File: src/rtl/lc3b_types.sv
`default_nettype none
// ============================================================================
// Module      : lc3b_types (package)
// Description : Shared types and constants for the LC-3b MEM stage: the
//               data-memory controller state encoding, the decoded memory
//               request bundle, the default response-watchdog limit and a
//               lane-index width helper.
// Revision    : 1.0 - initial release
// ============================================================================
package lc3b_types;

    // Controller phases: IDLE serves direct accesses and the pointer fetch of
    // an indirect access; IND serves the second (data) phase at the pointer.
    typedef enum logic [0:0] {
        IDLE = 1'b0,
        IND  = 1'b1
    } mem_ctrl_state_t;

    // Decoded memory request from the EX/MEM latch.
    typedef struct packed {
        logic read;
        logic write;
        logic byte_acc;
        logic ind;
    } lc3b_mem_req_t;

    // Default number of cycles the dcache may stay silent before the
    // controller gives up on an access.
    localparam int MEM_MAX_WAIT = 64;

    // Width of the byte-lane index; at least one bit so that single-lane
    // configurations still have a legal vector.
    function automatic int lane_bits(input int lanes);
        return (lanes > 1) ? $clog2(lanes) : 1;
    endfunction

endpackage
`default_nettype wire

File: src/rtl/mem_byte_lane.sv
`default_nettype none
// ============================================================================
// Module      : mem_byte_lane
// Description : Combinational byte-lane formatter between the MEM controller
//               and the dcache. Selects the addressed byte of read data and
//               sign-extends it, replicates store bytes across all lanes and
//               produces write lane enables.
// Ports       : lane_i     - byte lane index (address LSBs)
//               byte_i     - byte access when high, full word otherwise
//               wdata_i    - store data from the pipeline
//               rdata_i    - raw dcache read data
//               wdata_o    - store data presented to the dcache
//               byte_en_o  - write lane enables
//               rdata_o    - formatted load data
// Revision    : 1.0 - initial release
// ============================================================================
module mem_byte_lane
    import lc3b_types::*;
#(
    parameter int DATA_W = 16,
    parameter int LSB_W  = 1
) (
    input  logic [LSB_W-1:0]    lane_i,
    input  logic                byte_i,
    input  logic [DATA_W-1:0]   wdata_i,
    input  logic [DATA_W-1:0]   rdata_i,
    output logic [DATA_W-1:0]   wdata_o,
    output logic [DATA_W/8-1:0] byte_en_o,
    output logic [DATA_W-1:0]   rdata_o
);

    localparam int LANES = DATA_W / 8;

    logic [7:0]       w_sel_byte;
    logic [LANES-1:0] w_onehot;

    // Lane 0 is the fallback so a single-lane build always selects its only byte.
    always_comb begin
        w_sel_byte = rdata_i[7:0];
        w_onehot   = '0;
        for (int k = 0; k < LANES; k++) begin
            if ((LANES == 1) || (LSB_W'(k) == lane_i)) begin
                w_sel_byte  = rdata_i[k*8 +: 8];
                w_onehot[k] = 1'b1;
            end
        end
    end

    always_comb begin
        wdata_o   = wdata_i;
        byte_en_o = '1;
        rdata_o   = rdata_i;
        if (byte_i) begin
            wdata_o   = {LANES{wdata_i[7:0]}};
            byte_en_o = w_onehot;
            rdata_o   = DATA_W'($signed(w_sel_byte));
        end
    end

endmodule
`default_nettype wire

File: src/rtl/mem_access_ctrl.sv
`default_nettype none
// ============================================================================
// Module      : mem_access_ctrl
// Description : Pipelined MEM-stage data-memory access controller. Drives
//               dcache requests for word/byte loads and stores, sequences
//               two-phase indirect accesses, generates the pipeline stall and
//               aborts accesses whose dcache response never arrives.
// Config      : MEM_INDIRECT_EN - when defined, req_ind selects a pointer
//               fetch followed by the data access at the fetched pointer.
//               When undefined, req_ind is ignored and no IND state exists.
// Ports       : clk, rst_n              - clock, synchronous active-low reset
//               valid_in, req_*         - instruction in EX/MEM latch
//               addr_in, wdata_in       - effective address, store data
//               mem_rdata, dcache_resp  - dcache read data / completion
//               mem_address, mem_read, mem_write, mem_byte_en, mem_wdata
//                                       - dcache request
//               data_out, valid_out     - MEM/WB result and retire strobe
//               mem_stall, mem_err      - pipeline hold, watchdog abort pulse
// Revision    : 1.0 - initial release
// ============================================================================
module mem_access_ctrl
    import lc3b_types::*;
#(
    parameter int DATA_W   = 16,
    parameter int ADDR_W   = 16,
    parameter int MAX_WAIT = MEM_MAX_WAIT
) (
    input  logic                clk,
    input  logic                rst_n,
    input  logic                valid_in,
    input  logic                req_read,
    input  logic                req_write,
    input  logic                req_byte,
    input  logic                req_ind,
    input  logic [ADDR_W-1:0]   addr_in,
    input  logic [DATA_W-1:0]   wdata_in,
    input  logic [DATA_W-1:0]   mem_rdata,
    input  logic                dcache_resp,
    output logic [ADDR_W-1:0]   mem_address,
    output logic                mem_read,
    output logic                mem_write,
    output logic [DATA_W/8-1:0] mem_byte_en,
    output logic [DATA_W-1:0]   mem_wdata,
    output logic [DATA_W-1:0]   data_out,
    output logic                valid_out,
    output logic                mem_stall,
    output logic                mem_err
);

    localparam int LANES = DATA_W / 8;
    localparam int LSB_W = lane_bits(LANES);
    localparam int CNT_W = $clog2(MAX_WAIT) + 1;

    lc3b_mem_req_t     w_req;
    logic              w_op;
    logic              w_ptr_phase;
    logic              w_final;
    logic              w_abort;
    logic              w_stall;
    logic              w_done;
    logic              w_byte_eff;
    logic [ADDR_W-1:0] w_acc_addr;
    logic [ADDR_W-1:0] w_mem_addr;
    logic [DATA_W-1:0] w_wdata_fmt;
    logic [DATA_W-1:0] w_rdata_fmt;
    logic [LANES-1:0]  w_byte_en;
    logic [CNT_W-1:0]  wait_cnt_q;
    logic [CNT_W-1:0]  wait_cnt_d;

    // A simultaneous read+write request is serviced as a store.
    assign w_req = '{read:     req_read & ~req_write,
                     write:    req_write,
                     byte_acc: req_byte,
                     ind:      req_ind};

    assign w_op = valid_in & (req_read | req_write);

`ifdef MEM_INDIRECT_EN
    mem_ctrl_state_t   state_q;
    mem_ctrl_state_t   state_d;
    logic [ADDR_W-1:0] ptr_q;
    logic [ADDR_W-1:0] ptr_d;

    // State register
    always_ff @(posedge clk) begin
        if (!rst_n) begin
            state_q <= IDLE;
            ptr_q   <= '0;
        end else begin
            state_q <= state_d;
            ptr_q   <= ptr_d;
        end
    end

    // Next-state logic
    always_comb begin
        state_d = state_q;
        ptr_d   = ptr_q;
        case (state_q)
            IDLE: begin
                if (w_op && w_ptr_phase && dcache_resp) begin
                    state_d = IND;
                    ptr_d   = ADDR_W'(mem_rdata);
                end
            end
            IND: begin
                // A flushed instruction (valid_in dropped) also ends the access.
                if (!w_op || dcache_resp || w_abort) begin
                    state_d = IDLE;
                end
            end
            default: state_d = IDLE;
        endcase
    end

    // The pointer fetch is the IDLE phase of an indirect access.
    assign w_ptr_phase = (state_q == IDLE) & w_req.ind;
    assign w_acc_addr  = (state_q == IND) ? ptr_q : addr_in;
`else
    logic w_unused_ind;

    assign w_unused_ind = w_req.ind;
    assign w_ptr_phase  = 1'b0;
    assign w_acc_addr   = addr_in;
`endif

    assign w_final    = ~w_ptr_phase;
    assign w_byte_eff = w_req.byte_acc & ~w_ptr_phase;

    // A response on the last allowed cycle still completes the access.
    assign w_abort = w_op & ~dcache_resp & (wait_cnt_q == CNT_W'(MAX_WAIT - 1));
    assign w_done  = w_op & dcache_resp & w_final;
    assign w_stall = w_op & ~w_done & ~w_abort;

    // Watchdog counts silent stalled cycles; any response restarts it.
    assign wait_cnt_d = (w_stall && !dcache_resp) ? (wait_cnt_q + 1'b1) : '0;

    always_ff @(posedge clk) begin
        if (!rst_n) begin
            wait_cnt_q <= '0;
        end else begin
            wait_cnt_q <= wait_cnt_d;
        end
    end

    // Word accesses are always lane-aligned.
    generate
        if (LANES > 1) begin : g_addr_mask
            assign w_mem_addr = w_byte_eff ? w_acc_addr
                                           : {w_acc_addr[ADDR_W-1:LSB_W], {LSB_W{1'b0}}};
        end else begin : g_addr_pass
            assign w_mem_addr = w_acc_addr;
        end
    endgenerate

    mem_byte_lane #(
        .DATA_W (DATA_W),
        .LSB_W  (LSB_W)
    ) u_byte_lane (
        .lane_i    (w_acc_addr[LSB_W-1:0]),
        .byte_i    (w_byte_eff),
        .wdata_i   (wdata_in),
        .rdata_i   (mem_rdata),
        .wdata_o   (w_wdata_fmt),
        .byte_en_o (w_byte_en),
        .rdata_o   (w_rdata_fmt)
    );

    assign mem_address = w_mem_addr;
    assign mem_wdata   = w_wdata_fmt;
    assign mem_byte_en = w_byte_en;

    // Output logic; every control output is held low while in reset.
    always_comb begin
        mem_read  = 1'b0;
        mem_write = 1'b0;
        mem_stall = 1'b0;
        valid_out = 1'b0;
        mem_err   = 1'b0;
        data_out  = '0;
        if (rst_n) begin
            mem_read  = w_op & ~w_abort & (w_ptr_phase | w_req.read);
            mem_write = w_op & ~w_abort & ~w_ptr_phase & w_req.write;
            mem_stall = w_stall;
            valid_out = valid_in & ~w_stall & ~w_abort;
            mem_err   = w_abort;
            if (w_done && w_req.read) begin
                data_out = w_rdata_fmt;
            end
        end
    end

endmodule
`default_nettype wire

File: config.mk
export PLATFORM = asap7
export DESIGN_NAME = mem_access_ctrl
export DESIGN_NICKNAME = d
export VERILOG_FILES = /design/src/rtl/lc3b_types.sv /design/src/rtl/mem_byte_lane.sv /design/src/rtl/mem_access_ctrl.sv
export SDC_FILE = /design/constraint.sdc
export NUM_CORES = 1
export LEC_CHECK = 0
export BUFFER_PORTS_ARGS = -buffer_cell BUFx2_ASAP7_75t_R
export CAP_MARGIN = 20
export CORE_AREA = 1 1 6.8 7
export CORNER = TC
export CTS_BUF_LIST = BUFx16f_ASAP7_75t_R
export DETAILED_ROUTE_END_ITERATION = 8
export DIE_AREA = 0 0 7.8 8
export PLACE_DENSITY = 0.85
export SYNTH_ARGS = -nofsm -noshare
export SYNTH_HDL_FRONTEND = slang
export SYNTH_SLANG_ARGS = --single-unit
File: constraint.sdc
# times in ps, capacitances in fF
create_clock -name clk -period 425 [get_ports clk]
set_input_delay 42.5 -clock clk [delete_from_list [all_inputs] [get_ports clk]]
set_output_delay 42.5 -clock clk [all_outputs]
set_load 2 [all_outputs]
; ---- Yosys cells after proc, flatten, opt, wreduce, memory -nomap -nowiden
; Cells that the tools add are included.
[totals]
register_bits = 7
inputBits = 56
out_inout_bits = 55
elab_cells = 39
[op_classes]
addsub = 1
n_eq_ne = 1
n_mux = 14
bitwise_logic = 18
reduce_logical = 4
[op_table]
columns = op, count
row1 = 16-bit two-way mux, 4
row2 = 1-bit bitwise AND, 12
row3 = 1-bit two-way mux, 8
row4 = 8-bit two-way mux, 1
row5 = 7-bit by 1-bit adder with 7-bit output (second input constant), 1
row6 = 7-bit by 6-bit equality test with 1-bit output (second input constant), 1
row7 = 1-bit inverter, 5
row8 = 1-bit logical AND, 2
row9 = 2-bit two-way mux, 1
row10 = 2-bit AND reduction, 1
row11 = 1-bit zero test, 1
row12 = 1-bit OR, 1

; ---- Logic depth before layout (Yosys ltp)
; Gate-level depths: netlist of the first run.
[depth]
ltp_word = 10
depth_mapped = 5
depth_no_buf = 4

; ---- By module
; From an unflattened synthesis of the first run, not the netlist that was laid out.
[hier_totals]
cells_unflattened = 130
hier_area_um2 = 13.384
[by_module_without_submodules]
columns = module, instances, cells_per_inst, area_each_um2, seq_area_each_um2
row1 = mem_access_ctrl, 1, 71, 7.552, 2.041
row2 = mem_byte_lane, 1, 59, 5.832, 0.000

; ---- Worst setup path after synthesis of the first run
; Ideal clock, no wire load.
[synth_path]
kind = reg2out
start = register wait_cnt_q[0]
end = output mem_read
arrival_ps = 210.4
slack_ps = 172.1
path_stages_with_launch = 5
path_cell_list = DFFHQNx1 > OR4x2 > OR3x1 > OR3x1 > AND4x2
[synth_via]
elab_chain_len = 6
[synth_lines]
columns = element, line
row1 = "start, declared", mem_access_ctrl.sv:67  ; logic [CNT_W-1:0] wait_cnt_q;
row2 = "start signal, assigned", mem_access_ctrl.sv:142  ; wait_cnt_q <= wait_cnt_d;
row3 = 7-bit by 6-bit equality test with 1-bit output, mem_access_ctrl.sv:131  ; assign w_abort = w_op & ~dcache_resp & (wait_cnt_q == CNT_W'(MAX_WAIT - 1));
row4 = 1-bit bitwise AND, mem_access_ctrl.sv:131
row5 = 1-bit inverter, mem_access_ctrl.sv:182  ; mem_read = w_op & ~w_abort & (w_ptr_phase | w_req.read);
row6 = 1-bit bitwise AND (2 in a row), mem_access_ctrl.sv:182
row7 = 1-bit two-way mux, mem_access_ctrl.sv:181  ; if (rst_n) begin
row8 = "end, declared", mem_access_ctrl.sv:40  ; output logic mem_read,
; Every way passes these cells.

; ---- Final worst setup path of the first run
; Ends and elaborated chain as after synthesis.

==> results of run 1 <==
==> area by class of cell <==
| type | count | area, µm² |
|---|---|---|
| clock buffers | 3 | 0.962 |
| clock inverters | 1 | 0.0437 |
| fillers | 212 | 14.0 |
| inverters | 7 | 0.306 |
| multi-input cells | 90 | 8.16 |
| flip-flops and latches | 7 | 2.04 |
| well taps | 42 | 1.22 |
| repair buffers | 79 | 5.76 |
==> worst min path at each step <==
stage | to
finish | wait_cnt_q[6]
global route | wait_cnt_q[6]
CTS | wait_cnt_q[6]
detailed placement | wait_cnt_q[3]
global placement | wait_cnt_q[6]
floorplan | wait_cnt_q[6]
==> power by group through the flow <==
stage	combinational [µW]	sequential (µW)	clock, µW
3_3_place_gp	27.0	20.5	0
5_1_grt	28.4	20.2	61.8
4_1_cts	27.3	20.2	61.0
6_report	26.9	20.2	60.8
3_5_place_dp	27.2	20.5	0
2_1_floorplan	19.8	20.5	0
==> per-layer routing <==
| metal | vias up | track usage [%] | share of wire (%) |
|---|---|---|---|
| M3 | 106 | 14.7 | 47 |
| M7 | - | 0 | 0 |
| M4 | 74 | 3.59 | 12 |
| M2 | 580 | 11.0 | 28 |
| M1 | 523 | - | - |
| M6 | 0 | 0.212 | 0 |
| M5 | 4 | 4.83 | 13 |
==> stage by stage <==
| step | util [%] | area (µm²) | std cells | setup slack (ps) | hold slack [ps] |
|---|---|---|---|---|---|
| final | 57.0 | 18.5 | 229 | 108 | 67.8 |
| after global routing | 57.0 | 18.5 | 229 | 101 | 69.2 |
| after CTS | 57.0 | 18.5 | 229 | 108 | 67.5 |
| after detailed placement | 53.9 | 17.5 | 225 | 146 | 66.7 |
| after global placement | 53.9 | 17.5 | 225 | 147 | 66.2 |
| after floorplan | - | 12.6 | 132 | 172 | 63.2 |
==> worst reg2reg max path, delay by kind of cell, from the launching register on <==
| family | cells | stage delay, ps |
|---|---|---|
| DFF | 1 | 65 |
| and+or+nand+nor | 4 | 125 |
==> cell usage in the layout (no fill, tap or decap), drive strengths merged <==
master  count
OR4         1
AO21       18
BUF        82
INV         8
NAND2       6
AND2       31
AND4        2
AND3       17
OA21        7
OR2         2
DFFHQN      7
OR3         4
OAI21       1
XOR2        1
==> kinds of logic (layout without fill, tap and decap cells) <==
family	after synthesis	after routing	share of synthesized area, %
flops	7	7	16.3
xor+xnor	1	1	1.28
buf+inv	35	90	18.7
simple gates	63	63	44.6
compound gates	26	26	19.2
==> impl_metrics.csv, run 1 <==
group,metric,value,unit
route,dr_wl_m4,41,µm
hold_path,hp-class,"flip-flop to flip-flop",
route,ant_nets,0,
clock_tree,postCtsSetupRepairBufs,0,
floorplan,rows,21,
layout,top_register,"wait_cnt_q",
clock_tree,hold_buffers,0,
place,globalplace.congestion,0.512,
yosys,synthTopCellsByArea,"AND2x2 22%, BUFx2 16%, DFFHQNx1 16%, AO21x1 13%, AND3x1 11%",
place,port_buffers,79,
power,seqPwrFrac,18.7,%
worst_setup_path,rr_worst_depth,4,
sta,fin_crit,317,ps
run,drv_cap,0,
sta,tightest_slew,101,ps
floorplan,initial_core_util,38.7,%
power,power.density,5830,nW/µm²
layout,drive_gt1_share,67.4,%
grt,grt_max_degree,22,
sta,hold_viol,0,
layout,syn_to_final_growth,47.4,%
hold_path,whs_path_depth,2,
yosys,synth_ff_type,"DFFHQNx1",
yosys,ys_types,16,
worst_setup_path,r2r_start,"wait_cnt_q[0]",
route,avgRoutedWirePerCell,1.52,µm
worst_setup_path,cp_top_family,"simple AND/OR/NAND/NOR gates",
power,internal_power,84.1,µW
place,hpwlAfterDp,294,µm
clock_tree,h-tree-depth,1,
layout,antenna_cells,0,
worst_setup_path,worstSetupPathType,"flip-flop to output port",
yosys,ys_top_cells_by_count,"31 x AND2x2, 28 x BUFx2, 18 x AO21x1",
worst_setup_path,r2r-end,"wait_cnt_q[5]",
yosys,syn-cell-area,12.6,µm²
yosys,synth_most_common_cell,"AND2x2",
route,m3_length,162,µm
worst_setup_path,crit_start,"wait_cnt_q[0]",
floorplan,io-pin-count,111,
hold_path,worstHoldStart,"wait_cnt_q[6]",
worst_setup_path,worstPathCellList,"OR4x2 -> OR3x1 -> OR3x1 -> AND4x2 -> BUFx2",
sta,setup_viol,0,
clock_tree,clk_pin_slew,7,ps
power,p_leak,0.0185,µW
worst_setup_path,arrival,274,ps
grt,track_usage,6.98,%
yosys,syn_inst,132,
floorplan,die_w,7.80,µm
yosys,yosys.area.top_type,"AND2x2",
sta,final_max_slew_viol_count,0,
route,vias_per_cell,5.62,
floorplan,die_area,62.4,µm²
route,drt-pass1-iter-count,2,
grt,globalRouteOverflowTotal,0,
sta,relSlewSlack,68.4,%
grt,grt_first_pass_wirelength,563,µm
grt,grt_pass1_vias,1345,
yosys,synthArstFlopShare,0,%
worst_setup_path,cpPeakStageDelay,65,ps
worst_setup_path,required,383,ps
worst_setup_path,path_max_fanout,5,
route,routedLengthm2,97,µm
sta,max_freq,3160,MHz
layout,largest_reg_flops,7,
worst_setup_path,crit_path_start_kind,"flip-flop",
yosys,avgSynthCellArea,0.0951,µm²
sta,setup_total_negative_slack,0,ps
power,pwr-share-clk,56.3,%
layout,fin_nets,244,
worst_setup_path,cp_slowest_cell,"DFFHQNx1",
clock_tree,cts_sinks,7,
worst_setup_path,crit_path_frequent_cell,"OR3x1",
layout,top_regs,"wait_cnt_q: 7 flops",
clock_tree,insertion_delay,34,ps
floorplan,fp.dieH,8,µm
yosys,synth.top_cell.area_share,21.6,%
route,drt_wl_total,348,µm
worst_setup_path,timing.critical_path.buf_inv,1,
power,power.total,108,µW
yosys,synth-seq-cells,7,
clock_tree,cts_root_buf,"BUFx16f",
yosys,ys_warn_count,1,
clock_tree,cts_inserted_buffers,3,
worst_setup_path,cp_num_cells,5,
worst_setup_path,r2r_slack,221,ps
route,drc_errors,0,
yosys,seq_area_frac_synth,16.3,%
clock_tree,post_cts_resized,0,
clock_tree,cts_buffer_depth,2,
worst_setup_path,crit_path_end_kind,"output port",
worst_setup_path,critPathCapture,"mem_read",
sta,fin_skew,0.845,ps
power,combPwrFrac,25.0,%
route,vias,1287,
clock_tree,cts_tree,"built",
sta,rsz0062_at_grt,"false",
status,status,"finished clean",
power,p_sw_share,22.1,%
route,drt_iter0_markers,17,
floorplan,core,32.5,µm²
power,peakVddDrop,3290,µV
sta,timing.final.crit_share,74.5,%
yosys,synth_nets,188,
power,switchingPower,23.8,µW
(Power assumes the default switching activity.)
==> run 2: changes to the inputs <==
Settings changed: ABC_AREA from default to 1, CORE_AREA 1 1 6.8 7 to 1 1 7.3 7.5, DIE_AREA 0 0 7.8 8 to 0 0 8.3 8.5, PLACE_DENSITY 0.85 to 0.81.
Clock period 425 ps to 310 ps, I/O delays scaled along.
==> run 2 against run 1 <==
Sequential cell count stayed put. Synthesized area rose by 19%. Core utilization shrank 3.9 points. Total power increased by 41%. Sequential power rose by 37%. Count of clock-buffer cells in the layout unchanged. Setup slack got worse by 51 ps. Critical path type unchanged.
==> impl_metrics.csv, run 2 <==
group,metric,value,unit
status,status,"finished clean",
sta,setup_viol,0,
grt,grt_pass1_vias,1287,
run,drv_cap,0,
layout,syn_to_final_growth,38.0,%
floorplan,core,38.9,µm²
worst_setup_path,worstSetupPathType,"flip-flop to output port",
grt,globalRouteOverflowTotal,0,
grt,track_usage,6.12,%
hold_path,hp-class,"input pin to flip-flop",
clock_tree,clk_pin_slew,7,ps
floorplan,rows,23,
clock_tree,cts_tree,"built",
grt,grtUsagem4,3.63,%
yosys,synth-seq-cells,7,
yosys,avgSynthCellArea,0.105,µm²
layout,top_register,"wait_cnt_q",
yosys,ys_top_cells_by_count,"25 x BUFx2, 15 x AOI21x1, 15 x NOR2x1",
place,globalplace.congestion,0.527,
grt,use_m3,10.4,%
layout,regArea,2.04,µm²
place,hpwlAfterDp,296,µm
route,drt-pass1-iter-count,2,
route,drt_iter0_markers,13,
yosys,synth_ff_type,"DFFHQNx1",
place,port_buffers,79,
worst_setup_path,path_max_fanout,4,
layout,antenna_cells,0,
sta,fin_crit,253,ps
clock_tree,post_cts_resized,0,
yosys,ys_types,27,
layout,fillers,217,
yosys,seq_area_frac_synth,13.6,%
floorplan,initial_core_util,38.5,%
worst_setup_path,rr_worst_depth,5,
route,vias_per_cell,5.42,
floorplan,die_area,70.6,µm²
layout,top_regs,"wait_cnt_q: 7 flops",
yosys,syn_inst,142,
route,drt_wl_total,343,µm
power,p_leak,0.0184,µW
yosys,synthArstFlopShare,0,%
route,avgRoutedWirePerCell,1.41,µm
clock_tree,cts_buffer_depth,2,
clock_tree,cts_sinks,7,
sta,setup_total_negative_slack,0,ps
sta,final_max_slew_viol_count,0,
yosys,yosys.area.top_type,"DFFHQNx1",
clock_tree,postCtsSetupRepairBufs,0,
sta,layout_setup_ws,56.9,ps
route,drc_errors,0,
sta,rsz0062_at_grt,"false",
place,place_worst_setup_slack,84.4,ps
grt,grt.busiest_layer,"M2",
sta,relSlewSlack,78.1,%
layout,fin_nets,254,
clock_tree,cts_root_buf,"BUFx16f",
sta,tightest_slew,70.1,ps
worst_setup_path,crit_path_start_kind,"flip-flop",
worst_setup_path,required,279,ps
clock_tree,h-tree-depth,1,
grt,grt_first_pass_wirelength,546,µm
worst_setup_path,crit_path_end_kind,"output port",
layout,layout_common_cells,"79 x BUFx2, 15 x AOI21x1, 15 x NOR2x1",
yosys,synth_most_common_cell,"BUFx2",
power,power.density,7350,nW/µm²
power,peakVddDrop,3990,µV
yosys,syn-cell-area,15.0,µm²
hold_path,whs_path_depth,3,
yosys,synth.top_cell.area_share,13.6,%
grt,grtUsagem2,12.3,%
sta,timing.final.crit_share,81.7,%
layout,drive_gt1_share,56.9,%
floorplan,fp.dieH,8.50,µm
yosys,ys_warn_count,1,
sta,max_freq,3950,MHz
route,vias,1316,
sta,fin_skew,0.818,ps
sta,hold_viol,0,
clock_tree,insertion_delay,34,ps
worst_setup_path,arrival,222,ps
clock_tree,hold_buffers,0,
layout,final_common_cell,"BUFx2",
grt,grt_max_degree,19,
layout,largest_reg_flops,7,
floorplan,io-pin-count,111,
layout,multi_input_area,9.67,µm²
floorplan,die_w,8.30,µm
clock_tree,cts_inserted_buffers,3,
route,ant_nets,0,
yosys,synthTopCellsByArea,"DFFHQNx1 14%, BUFx2 12%, AOI21x1 12%, NOR2x1 8.8%, NAND2x1 7.0%",
yosys,synth_nets,198,
==> run 2: changes by cell type after synthesis, moves of 6 or more <==
cell,delta
NAND2x1,+6
AND2x2,-22
AND3x1,-6
OA21x2,-6
NOR2x1,+15
AOI21x1,+15
AO21x1,-10
==> run 2: worst paths after layout <==
kind / from / slack, ps / end
setup / recovery: wait_cnt_q[0] / 57 / mem_err
hold / removal: dcache_resp / 50 / wait_cnt_q[2]
setup reg to reg: wait_cnt_q[0] / 117 / wait_cnt_q[1]
hold reg to reg: wait_cnt_q[6] / 66 / wait_cnt_q[6]
==> run 2: cell families (layout without fill, tap and decap cells) <==
logic type | Yosys count | count (layout) | share of synthesized area [%]
AOI/OAI and AO/OA | 30 | 30 | 22.5
xor gates and xnor gates | 5 | 5 | 5.36
buffers and inverters | 43 | 98 | 21.8
DFF | 7 | 7 | 13.6
and+or+nand+nor | 57 | 57 | 36.7
==> run 2: worst max-delay path, cell delays in order, from the launching register on <==
cell,delay (ps)
DFFHQNx1,63
NOR2x1,31
NAND2x2,28
NOR2x2,19
AND2x2,25
BUFx2,21
==> run 2: routing by layer <==
| metal | routed length (µm) | vias up |
|---|---|---|
| M6 | 0 | 0 |
| M1 | - | 541 |
| M2 | 128 | 616 |
| M3 | 127 | 100 |
| M5 | 29 | 4 |
| M7 | 0 | - |
| M4 | 58 | 55 |
==> run 2: where the power goes <==
group / switching [µW] / internal, µW / leakage [µW]
sequential: 0.221 / 27.4 / 0.00153
combinational: 20.6 / 19.4 / 0.0153
clock: 16.7 / 67.5 / 0.00159
==> run 2: area by class of cell <==
type | instances | share of cell area (%)
multi-input combinational | 92 | 46.8
clock inverter | 1 | 0.282
inverter | 14 | 3.60
clock buffer | 3 | 4.66
tap | 46 | 6.49
sequential | 7 | 9.88
timing repair buffer | 80 | 28.3
==> run 2: per-stage QoR <==
step	utilization, %	area (µm²)	total power, µW	hold WS [ps]	cells
detailed placement	50.5	19.6	68.5	62.0	239
global route	53.1	20.7	156	51.6	243
floorplan	-	15.0	58.4	58.6	142
global placement	50.5	19.6	68.2	62.0	239
CTS	53.1	20.7	153	49.8	243
finish	53.1	20.7	152	49.7	243
==> run 3: changes to the inputs <==
Settings changed: CORE_AREA 1 1 7.3 7.5 to 1 1 7.7 7.9, DIE_AREA 0 0 8.3 8.5 to 0 0 8.7 8.9, PLACE_DENSITY 0.81 to 0.76.
Clock period 310 ps to 210 ps, I/O delays scaled along.
==> run 3 against run 2 <==
The flow now finishes with violations (negative setup slack). Critical path type unchanged. Total power up 48%. First-iteration DRC count up 7.7%. Hold slack got worse by 9.1 ps. Routed wire length grew 3.8%.
==> impl_metrics.csv, run 3 (same netlist as run 2, synthesis figures left out) <==
group,metric,value,unit
layout,top_regs,"wait_cnt_q: 7 flops",
place,dp_cells,248,
sta,final_max_slew_viol_count,0,
clock_tree,cts_tree,"built",
floorplan,initial_core_util,33.4,%
floorplan,die_w,8.70,µm
route,avgRoutedWirePerCell,1.37,µm
worst_setup_path,r2r_start,"wait_cnt_q[1]",
sta,layout_setup_ws,-8.28,ps
route,drt_iter0_markers,14,
sta,tightest_slew,65.5,ps
floorplan,die_area,77.4,µm²
grt,globalRouteOverflowTotal,0,
route,drt-pass1-iter-count,3,
sta,rsz0062_at_grt,"true",
hold_path,worstHoldStart,"dcache_resp",
sta,relSlewSlack,79.5,%
layout,syn_to_final_growth,47.0,%
clock_tree,clk_pin_slew,7,ps
clock_tree,insertion_delay,35,ps
worst_setup_path,r2r-end,"wait_cnt_q[5]",
layout,fin_nets,267,
power,p_leak,0.0212,µW
sta,setup_viol,3,
grt,grt_max_degree,17,
power,power.total,225,µW
worst_setup_path,crit_path_end_kind,"output port",
clock_tree,cts_sinks,7,
layout,final_cells,260,
worst_setup_path,crit_path_start_kind,"flip-flop",
power,power.density,10200,nW/µm²
route,ant_nets,0,
sta,fin_crit,218,ps
floorplan,io-pin-count,111,
worst_setup_path,required,189,ps
layout,fillers,252,
layout,regArea,2.04,µm²
run,drv_cap,0,
hold_path,hp-class,"input pin to flip-flop",
route,drt_wl_total,356,µm
place,postPlaceCellArea,20.3,µm²
route,vias_per_cell,5.29,
floorplan,core,44.8,µm²
worst_setup_path,path_max_fanout,4,
layout,drive_gt1_share,59.0,%
status,status,"complete, but fails checks",
grt,grt_first_pass_wirelength,556,µm
hold_path,min_to,"wait_cnt_q[2]",
worst_setup_path,arrival,197,ps
floorplan,fp.dieH,8.90,µm
sta,setup_total_negative_slack,-19.3,ps
hold_path,whs_path_depth,3,
clock_tree,cts_inserted_buffers,3,
grt,track_usage,5.59,%
worst_setup_path,rr_worst_depth,6,
layout,final_common_cell,"BUFx2",
grt,grt_pass1_vias,1321,
place,globalplace.congestion,0.503,
route,vias,1376,
place,hpwlAfterDp,302,µm
layout,stdcell_area,22.0,µm²
worst_setup_path,worstSetupPathType,"flip-flop to output port",
layout,antenna_cells,0,
status,violations,"negative setup slack",
layout,largest_reg_flops,7,
sta,fin_skew,1.29,ps
sta,max_freq,4580,MHz
route,drc_errors,0,
clock_tree,cts_buffer_depth,2,
power,peakVddDrop,2920,µV
floorplan,rows,25,
layout,multi_input_area,9.67,µm²
worst_setup_path,r2r_slack,17,ps
sta,timing.final.crit_share,104,%
layout,top_register,"wait_cnt_q",
place,port_buffers,79,
clock_tree,cts_root_buf,"BUFx16f",
layout,layout_common_cells,"75 x BUFx2, 17 x BUFx3, 15 x AOI21x1, 15 x NOR2x1, 12 x NAND2x1",
clock_tree,h-tree-depth,1,
sta,hold_viol,0,
place,place_worst_setup_slack,14.4,ps
[run 3: changes by cell type in the layout (fill, tap and decap cells not counted)]
cell and change:
INVx2 -1, BUFx3 +16, BUFx2 -4, INVx1 +1, BUFx6f +1
[run 3: timing repair]
item / 4_1_cts / 5_1_grt
pin swaps: 4 / 4
gates resized for setup: 4 / 0
setup endpoints to repair: 4 / 4
setup buffers: 3 / 5
hold buffers: 0 / 0
[run 3: report_power, final]
group,internal (µW),switching [µW]
Sequential,40.5,0.170
Combinational,30.2,31.1
Clock,99.2,24.1
[run 3: worst max path at each step]
stage / start / to / slack, ps / depth (start not counted)
after CTS: wait_cnt_q[2] / mem_err / -17 / 5
after detailed placement: wait_cnt_q[2] / mem_err / 14 / 5
after global routing: wait_cnt_q[3] / mem_err / -14 / 5
final: wait_cnt_q[2] / mem_err / -8 / 5
after global placement: wait_cnt_q[2] / mem_err / 16 / 5
after floorplan: wait_cnt_q[0] / wait_cnt_q[1] / 21 / 5
[run 3: stage by stage]
| stage | hold WS, ps | util (%) |
|---|---|---|
| 3_5_place_dp | 42.0 | 45.2 |
| 4_1_cts | 41.0 | 48.1 |
| 6_report | 40.6 | 49.1 |
| 5_1_grt | 42.0 | 49.1 |
| 3_3_place_gp | 42.0 | 45.2 |
| 2_1_floorplan | 48.6 | - |
[run 3: layout make-up]
cell class                 instances  area share, %
clock buffer                       3           4.37
clock inverter                     1          0.199
inverter                          14           3.38
multi-input combinational         92           43.9
sequential                         7           9.27
tap                               50           6.62
timing repair buffer              93           32.3
[run 3: critical path, cell delays in order (launching register included)]
cell and delay [ps]:
DFFHQNx1 55, NOR2x1 24, NAND2x2 22, NOR2x2 17
AND2x2 24, BUFx3 19
[run 3: routing by layer]
| metal | part of all wire (%) | GRT usage, % | vias up | wire [µm] |
|---|---|---|---|---|
| M3 | 40 | 9.51 | 103 | 142 |
| M5 | 9.0 | 3.74 | 4 | 32 |
| M2 | 36 | 11.0 | 639 | 127 |
| M6 | 0.28 | 0.171 | 0 | 1 |
| M1 | - | - | 567 | - |
| M4 | 15 | 3.33 | 63 | 52 |
| M7 | 0 | 0 | - | 0 |
